### config.mk
export PLATFORM = ihp-sg13g2
export DESIGN_NAME = chunked_bus_copier
export DESIGN_NICKNAME = d
export VERILOG_FILES = /design/src/rtl/chunked_copy_pkg.sv /design/src/rtl/chunked_bus_copier_xform.sv /design/src/rtl/chunked_bus_copier.sv
export SDC_FILE = /design/constraint.sdc
export NUM_CORES = 1
export LEC_CHECK = 0
export BUFFER_PORTS_ARGS = -buffer_cell sg13g2_buf_1
export CAP_MARGIN = 0
export CORE_MARGIN = 17
export CORE_UTILIZATION = 57
export DETAILED_ROUTE_END_ITERATION = 7
export PLACE_DENSITY = 0.82
export SETUP_SLACK_MARGIN = 0.02
export SLEW_MARGIN = 10
export SYNTH_ARGS = -nofsm -noshare
export SYNTH_HDL_FRONTEND = slang
export SYNTH_HIERARCHICAL = 1
export SYNTH_SLANG_ARGS = --single-unit
### constraint.sdc
create_clock -name clk -period 2.8 [get_ports clk]
set_clock_uncertainty 0.15 [all_clocks]
set_input_delay 0.7 -clock clk [delete_from_list [all_inputs] [get_ports clk]]
set_output_delay 0.7 -clock clk [all_outputs]
set_load 0.1 [all_outputs]
### src/rtl/chunked_copy_pkg.sv
// Shared types for the chunked bus copier:
// FSM state encoding and per-word transform modes.
package chunked_copy_pkg;

  typedef enum logic [1:0] {
    IDLE = 2'b00,
    RUN  = 2'b01,
    DONE = 2'b10
  } state_e;

  localparam logic [1:0] MODE_COPY = 2'b00;
  localparam logic [1:0] MODE_INV  = 2'b01;
  localparam logic [1:0] MODE_BREV = 2'b10;
  localparam logic [1:0] MODE_CREV = 2'b11;

endpackage

### src/rtl/chunked_bus_copier_xform.sv
// Per-chunk transform: copy, invert or bit-reverse.
// Chunk-order reverse is chosen by the parent's mux.
module chunk_xform
  import chunked_copy_pkg::*;
#(
  parameter int CHUNK = 8
) (
  input  logic [CHUNK-1:0] data_i,
  input  logic [1:0]       mode_i,
  output logic [CHUNK-1:0] data_o
);

  // Select the transform; CREV chunks pass through.
  always_comb begin
    data_o = data_i;
    case (mode_i)
      MODE_INV: data_o = ~data_i;
      MODE_BREV: begin
        for (int j = 0; j < CHUNK; j++) begin
          data_o[j] = data_i[CHUNK-1-j];
        end
      end
      default: data_o = data_i;
    endcase
  end

endmodule

### src/rtl/chunked_bus_copier.sv
// Time-multiplexed bus copier: one W-bit word in,
// CHUNK bits transformed per clock, one word out.
module chunked_bus_copier
  import chunked_copy_pkg::*;
#(
  parameter int W     = 256,
  parameter int CHUNK = 8
) (
  input  logic         clk,
  input  logic         rst_n,
  input  logic         in_valid,
  output logic         in_ready,
  input  logic [W-1:0] in_data,
  input  logic [1:0]   in_mode,
  output logic         out_valid,
  input  logic         out_ready,
  output logic [W-1:0] out_data,
  output logic         busy
);

  localparam int N     = W / CHUNK;
  localparam int CNT_W = (N > 1) ? $clog2(N) : 1;
  localparam logic [CNT_W-1:0] K_LAST = CNT_W'(N - 1);

  state_e           state_q, state_d;
  logic [CNT_W-1:0] k_q, k_d;
  logic [W-1:0]     src_q, src_d;
  logic [W-1:0]     out_q, out_d;
  logic [1:0]       mode_q, mode_d;

  logic [CNT_W-1:0] sel;
  logic [CHUNK-1:0] chunk_raw;
  logic [CHUNK-1:0] chunk_new;

  // Pick the source chunk; CREV reads from the far end.
  always_comb begin
    sel = k_q;
    if (mode_q == MODE_CREV) sel = K_LAST - k_q;
    chunk_raw = src_q[int'(sel)*CHUNK +: CHUNK];
  end

  chunk_xform #(
    .CHUNK(CHUNK)
  ) u_xform (
    .data_i(chunk_raw),
    .mode_i(mode_q),
    .data_o(chunk_new)
  );

  // Next-state, counter and datapath updates.
  always_comb begin
    state_d = state_q;
    k_d     = k_q;
    src_d   = src_q;
    mode_d  = mode_q;
    out_d   = out_q;
    unique case (state_q)
      IDLE: begin
        if (in_valid) begin
          src_d   = in_data;
          mode_d  = in_mode;
          k_d     = '0;
          state_d = RUN;
        end
      end
      RUN: begin
        out_d[int'(k_q)*CHUNK +: CHUNK] = chunk_new;
        if (k_q == K_LAST) begin
          state_d = DONE;
        end else begin
          k_d = k_q + 1'b1;
        end
      end
      DONE: begin
        if (out_ready) state_d = IDLE;
      end
      default: state_d = IDLE;
    endcase
  end

  // State registers with synchronous active-low reset.
  always_ff @(posedge clk) begin
    if (!rst_n) begin
      state_q <= IDLE;
      k_q     <= '0;
      src_q   <= '0;
      mode_q  <= '0;
      out_q   <= '0;
    end else begin
      state_q <= state_d;
      k_q     <= k_d;
      src_q   <= src_d;
      mode_q  <= mode_d;
      out_q   <= out_d;
    end
  end

  assign in_ready  = (state_q == IDLE);
  assign out_valid = (state_q == DONE);
  assign busy      = (state_q != IDLE);
  assign out_data  = out_q;

endmodule

==> results of run 1 <==
flip-flops by register name, summed over array words and instances (netlist names):
signal,flops
out_data,256
src_q,256
mode_q,2
state_q,2
k_q,5
how the worst min path moves through the flow:
stage,slack (ns),depth (start not counted),endpoint
after global placement,0.14,2,out_data[124]$_SDFFE_PN0P_
after floorplan,0.22,2,src_q[160]$_SDFFE_PN0P_
after CTS,0.15,2,out_data[14]$_SDFFE_PN0P_
after detailed placement,0.14,2,out_data[229]$_SDFFE_PN0P_
after global routing,0.17,2,out_data[232]$_SDFFE_PN0P_
final,0.15,2,out_data[154]$_SDFFE_PN0P_
final cells by class:
class	count	area (sq um)
Timing Repair Buffer	913	6940
Clock buffer	98	4450
Sequential cell	521	25500
Clock inverter	1	5.44
Multi-Input combinational cell	1953	22400
Inverter	20	109
Fill cell	3842	24600
Tie cell	521	3780
worst min-delay path, cell delays in order (launching register included):
cell	delay, ns
dfrbpq_1	0.17
nand2b_1	0.04
a21oi_1	0.05
per-stage QoR:
stage / TNS (ns) / instance area, sq um / setup slack (ns) / util
after global placement: 0 / 58600 / 0.0817 / 0.667
after CTS: 0 / 63100 / 0.0401 / 0.718
after global routing: 0 / 63200 / 0.0155 / 0.720
final: 0 / 63200 / 0.103 / 0.720
after detailed placement: -0.310 / 58600 / -0.0722 / 0.667
after floorplan: 0 / 54700 / 0.364 / -
synthesized netlist by cell type, drive strengths merged:
library cell	instances	area share
dfrbpq	521	0.50
mux2	411	0.15
and2	330	0.059
buf	307	0.058
nand2	252	0.036
o21ai	247	0.044
a21oi	238	0.043
nand2b	149	0.027
nand3	109	0.019
nor2	49	0.0071
a221oi	48	0.014
mux4	32	0.024
inv	20	0.0021
nand3b	18	0.0045
nor4	17	0.0039
nand4	16	0.0034
nor2b	11	0.0020
xor2	9	0.0026
a22oi	8	0.0017
or2	4	0.00071
nor3	3	0.00053
and3	1	0.00025
tiehi	1	0.00014
xnor2	1	0.00029
logic make-up after synthesis:
group           count (synthesis)  synth area share
simple gates                  959             0.163
compound gates                541             0.102
flops                         521             0.502
mux                           443             0.171
buf+inv                       327            0.0597
xor+xnor                       10           0.00285
other cells                     1          0.000143
where the power goes:
part	total, W	switching (W)	internal (W)
Combinational	0.00140	0.000720	0.000677
Clock	0.00744	0.00237	0.00507
Sequential	0.0105	0.000153	0.0104
Total	0.0194	0.00324	0.0161
what timing repair did:
item / 4_1_cts / 5_1_grt
endpoints found under the setup margin: 20 / 176
endpoints found under the hold margin: 0 / 0
pin swaps: 0 / 6
setup buffers: 0 / 1
gates resized for setup: 3 / 31
cell usage in the layout, fill, tap and decap left out, types with 98 or more instances in the layout:
cell	n
buf_1	846
buf_16	98
and2_1	327
nand3_1	109
mux2_1	401
o21ai_1	247
nand2_1	248
tiehi	521
a21oi_1	236
nand2b_1	149
dfrbpq_1	521
metal layers:
layer	part of all wire	up-vias	track usage
Metal5	0.0020	-	0.000490
Metal3	0.44	937	0.230
Metal2	0.50	11300	0.357
Metal1	-	12000	-
Metal4	0.055	23	0.00473
==> results.md, run 1 <==
- Vias: 24200
- First-pass GRT wire length: 184000 microns
- Post-route DRC: 0
- Initial Utilization: 0.579
- Syn. warnings: 4
- Clock latency at the later pin of the worst-skew pair: 0.35 ns
- I/O Buffers: 520
- WS Path Type: flip-flop to flip-flop
- End of the critical path: out_data[220]$_SDFFE_PN0P_
- Number of global-route vias before repair: 23800
- Clk Tree Root Cell: buf_16
- Pins over their fanout limit: 1
- Worst Path Required: 2.86 ns
- R2r setup slk: slightly above 0.1 ns
- Chip height: between 300 and 400 microns
- Worst Path Buf+Inv: 6
- Final hold violation count: 0
- Post-Syn Area: 50900 sq um
- Achievable Freq: 371 MHz
- H-Tree Depth: 4
- Power Total: 0.0194 W
- Worst-path clk slew: 0.03 ns
- Total Die Area: 111000 sq um
- Crit path from: mode_q[0]$_SDFFE_PN0P_
- Critical Path Slowest Stage Cell: nor4_2
- Largest stage delay, worst path: 0.24 ns
- PwrDens: 306 nW/um^2
- Clk buf depth: 3
- Period utilization: 0.963
- Yosys reg bits: 521
- VDD IR max: around 19000 uV
- Nature of the critical path endpoint: flip-flop
- Worst-Margin Slew: between 0.6 and 0.7 ns
- Congestion Overflow GR: 0
- Number of setup violations in the final report: 0
- Die span in x: about 330 microns
- Syn_area_per_cell: 18.2 sq um
- CTS Hold Bufs: 0
- Synth unique cells: 33
- Max-slew headroom: 0.730
- Drt first pass iters: 6
- Metal4 wire length: 6880 microns
- CTS buffer count: 83
- Failing checks: max-fanout violations
- Hold Crit Start: out_data[154]$_SDFFE_PN0P_
- Initial antenna violation count: 0
- Unrepaired setup endpoints after global routing: yes
- Largest net degree at the start of global routing: 17
- Crit Reg-Reg Startpoint: mode_q[0]$_SDFFE_PN0P_
- Final antenna-violating net count: 0
- Data arrival time of the critical path: 2.75 ns
- Clock sink count: 521
- Crit start category: flip-flop
- Layout overhead on the synthesized area: 24.3%
- N_diodes: 0
- Slew Limit Fails: 0
- WL Metal3: 55800 microns
- Number of DRC markers in iteration 0: 1795
- Worst Path Max Fanout: 8
- Non-filler cells, final: 4027
- IO Count: 521
- Reg-to-Reg End: out_data[220]$_SDFFE_PN0P_
- Leak: 1950 nW
- Post-DR wirelength/cell: 31.3 microns
- Tap cells: 0
- Worst Hold Class: flip-flop to flip-flop
- Via density: about 6.0
- Share of layout cells above drive strength 1: 0.0484
- CTS tree: built
- Detailed-route wire length: 126000 microns
- Max-Cap Viols: 0
- Row count: 78
- Final nets: 4275
- Dpl hpwl: 101000 microns
- CP cell instances: and2_1 -> buf_2 -> buf_1 -> buf_1 -> nand3_1 -> nand3_1 -> a221oi_1 -> nor4_2 -> xor2_1 -> mux2_1 -> inv_1 -> nor3_1 -> buf_4 -> buf_2 -> nand2_1 -> a21oi_1
- Dpl cells: 3928
- Gpl congestion: 0.609
- Crit path time final: 2.70 ns
- Total Routing Usage GR: 0.145
- Core box area: between 80000 and 90000 sq um
- Top delay family on crit path: buffers and inverters
- Fin Hold WS: 0.152 ns
- Syn Inst Count: roughly 2800
- Critical Path Stages: 16
- Sequential-to-total area share from yosys stat: 0.502
- Status: finished with violations
- Wl on Metal2: 63300 microns
- R2R depth: 16
No activity file was read; power rests on OpenSTA's default activity.
==> run 2, diff against run 1 <==
--- a/config.mk
+++ b/config.mk
@@ -5,10 +5,11 @@
 export SDC_FILE = /design/constraint.sdc
 export NUM_CORES = 1
 export LEC_CHECK = 0
+export ABC_AREA = 1
 export BUFFER_PORTS_ARGS = -buffer_cell sg13g2_buf_1
 export CAP_MARGIN = 0
 export CORE_MARGIN = 17
-export CORE_UTILIZATION = 57
+export CORE_UTILIZATION = 56
 export DETAILED_ROUTE_END_ITERATION = 7
 export PLACE_DENSITY = 0.82
 export SETUP_SLACK_MARGIN = 0.02
==> results.md, run 2 <==
- Status: finished with violations
- Failing checks: max-fanout violations
- Area contributors post-synth: dfrbpq_1 55%, a21oi_1 10%, o21ai_1 9.6%
- Most common cell after layout, fill and taps aside: buf_1
- Top delay family on crit path: simple AND/OR/NAND/NOR gates
- Post-Syn Area: 46000 sq um
- H-Tree Depth: 4
- Post-DR wirelength/cell: 27.1 microns
- Period utilization: 0.917
- Dpl hpwl: 92100 microns
- Total Neg Setup Slack: 0 ns
- Clock sink count: roughly 520
- Initial antenna violation count: 0
- Nature of the critical path endpoint: flip-flop
- Worst Hold Class: flip-flop to flip-flop
- Gpl congestion: between 0.5 and 0.6
- CTS tree: built
- Number of setup violations in the final report: 0
- Final nets: roughly 4500
- Worst-path clk slew: 0.03 ns
- Syn_area_per_cell: 15.5 sq um
- Most frequent cells in the layout: 852 x buf_1, 521 x dfrbpq_1, 521 x tiehi
- Via density: approximately 5.6
- VDD IR max: 6420 uV
- Clk Tree Root Cell: buf_16
- Number of DRC markers in iteration 0: 1696
- Max-Cap Viols: 0
- Syn Inst Count: 2965
- Worst Path Max Fanout: 8
- Worst-Margin Slew: 0.499 ns
- Vias: 24000
- Most frequent CP cell: nand2_1
- Worst Path Required: 2.84 ns
- CTS buffer count: 83
- Share of layout cells above drive strength 1: 0.0596
- Congestion Overflow GR: 0
- Max-slew headroom: 0.801
- Pins over their fanout limit: 1
- N_diodes: 0
- Fillers: approximately 3700
- Setup WS post-layout: between 0.2 and 0.25 ns
- Post-synth top area share: 0.555
- Row count: 75
- Metal4 wire length: 6510 microns
- Crit path time final: 2.57 ns
- Leak: 1770 nW
- Clock latency at the later pin of the worst-skew pair: 0.33 ns
- Post-Place Setup Slack: 0.0169 ns
- Final antenna-violating net count: 0
- Data arrival time of the critical path: about 2.6 ns
- Worst Path Buf+Inv: 6
- Critical Path Slowest Stage Cell: buf_1
- Syn. warnings: 4
- Largest stage delay, worst path: roughly 0.20 ns
- Drt first pass iters: 5
- Number of global-route vias before repair: between 20000 and 25000
- Initial Utilization: 0.567
- Achievable Freq: 390 MHz
- Die span in x: 321 microns
- Synth Flop Type: dfrbpq_1
- IO Count: 521
- Final hold violation count: 0
- Slew Limit Fails: 0
- Total Routing Usage GR: 0.142
- Yosys reg bits: 521
- Clk buf depth: 3
- Synth unique cells: 25
- Unrepaired setup endpoints after global routing: no
- Tap cells: 0
- Most common cell in the netlist: dfrbpq_1
- WL Metal3: 51100 microns
- Total Die Area: between 100000 and 150000 sq um
- Detailed-route wire length: 115000 microns
- Storage cell area: 25500 sq um
- CP cell instances: buf_1 -> nand3_1 -> nand2_2 -> buf_1 -> buf_1 -> nand2_1 -> nand3_1 -> nand2_1 -> nand2_1 -> nand3_1 -> nand2_1 -> nand2_1 -> nand2_2 -> nor2b_1 -> nor2_1 -> nand2_1 -> inv_2 -> nor2_1 -> buf_4 -> buf_8 -> o21ai_1 -> a21oi_1
- Wl on Metal2: 57000 microns
- Layout overhead on the synthesized area: 27.5%
- Synth area leader: dfrbpq_1
- Multi-input logic area: ~15000 sq um
- Largest net degree at the start of global routing: 17
- Synth cell count leaders: 521 x dfrbpq_1, 520 x a21oi_1, 489 x o21ai_1, 410 x inv_1, 360 x nand2_1
- Sequential-to-total area share from yosys stat: 0.555
- Dpl cells: 4144
- PwrDens: 333 nW/um^2
- Post-route DRC: 0
- Chip height: 321 microns
- I/O Buffers: 520
- Crit start category: flip-flop
- First-pass GRT wire length: between 150000 and 200000 microns
- CTS Hold Bufs: 0
- Non-filler cells, final: 4248
- Core box area: 81100 sq um
- WS Path Type: flip-flop to flip-flop
## run 2: cell types whose count changed in the layout (fill, tap and decap cells not counted), moves of 17 or more
cell	delta
mux2_1	-401
inv_1	+378
and2_1	-327
a21oi_1	+284
o21ai_1	+242
nand3_1	+150
nand2b_1	-148
nand2_1	+101
a221oi_1	-48
nor2_2	+33
mux4_1	-32
inv_2	+18
nand3b_1	-17
## run 2: layer usage
layer | vias up | share of wire | GRT usage
Metal3 | 894 | 0.44 | 0.226
Metal4 | 20 | 0.057 | 0.00704
Metal5 | - | 0.0022 | 0.000533
Metal1 | 12200 | - | -
Metal2 | 10900 | 0.50 | 0.346
## run 2: repair_timing
item | CTS | global route
setup buffers | 0 | 5
hold endpoints to repair | 0 | 0
gates resized for setup | 1 | 70
pin swaps | 0 | 9
setup endpoints to repair | 2 | 202
## run 2: cell families (layout without fill, tap and decap cells)
| logic type | after synthesis | after routing | synth area share |
|---|---|---|---|
| xor+xnor | 6 | 6 | 0.00189 |
| compound gates | 1010 | 1010 | 0.199 |
| other cells | 1 | 521 | 0.000158 |
| flops | 521 | 521 | 0.555 |
| buf+inv | 687 | 1450 | 0.113 |
| simple gates | 740 | 740 | 0.131 |
## run 2: path summary, 6_finish.rpt
check	slack [ns]	end	depth (start not counted)	start
setup reg to reg	0.23	out_data[214]$_SDFFE_PN0P_	22	mode_q[1]$_SDFFE_PN0P_
hold reg to reg	0.13	out_data[174]$_SDFFE_PN0P_	2	out_data[174]$_SDFFE_PN0P_
hold / removal	0.13	out_data[174]$_SDFFE_PN0P_	2	out_data[174]$_SDFFE_PN0P_
setup / recovery	0.23	out_data[214]$_SDFFE_PN0P_	22	mode_q[1]$_SDFFE_PN0P_
## run 2: power by group
| part | internal (W) | total (W) | switching, W |
|---|---|---|---|
| Combinational | 0.000454 | 0.00154 | 0.00109 |
| Sequential | 0.0105 | 0.0105 | 0.0000740 |
| Clock | 0.00507 | 0.00745 | 0.00237 |
| Total | 0.0160 | 0.0195 | 0.00354 |
## run 2: per-stage QoR
stage / total power (W) / instance area, sq um / utilization / hold WS (ns)
detailed placement: 0.0121 / 54000 / 0.665 / 0.127
CTS: 0.0195 / 58400 / 0.720 / 0.134
floorplan: 0.0115 / 49800 / - / 0.116
global placement: 0.0120 / 54000 / 0.665 / 0.123
finish: 0.0195 / 58700 / 0.723 / 0.132
global route: 0.0200 / 58700 / 0.723 / 0.146
## run 2: layout make-up
type / instances / share of cell area
Timing Repair Buffer: 921 / 0.121
Multi-Input combinational cell: 1756 / 0.262
Sequential cell: 521 / 0.435
Clock buffer: 98 / 0.0758
Tie cell: 521 / 0.0644
Clock inverter: 1 / 0.0000928
Inverter: 430 / 0.0419
## run 2: worst min-delay path, cell delays in order (launching register included)
cell      delay, ns
dfrbpq_1       0.17
inv_1          0.03
a21oi_1        0.05
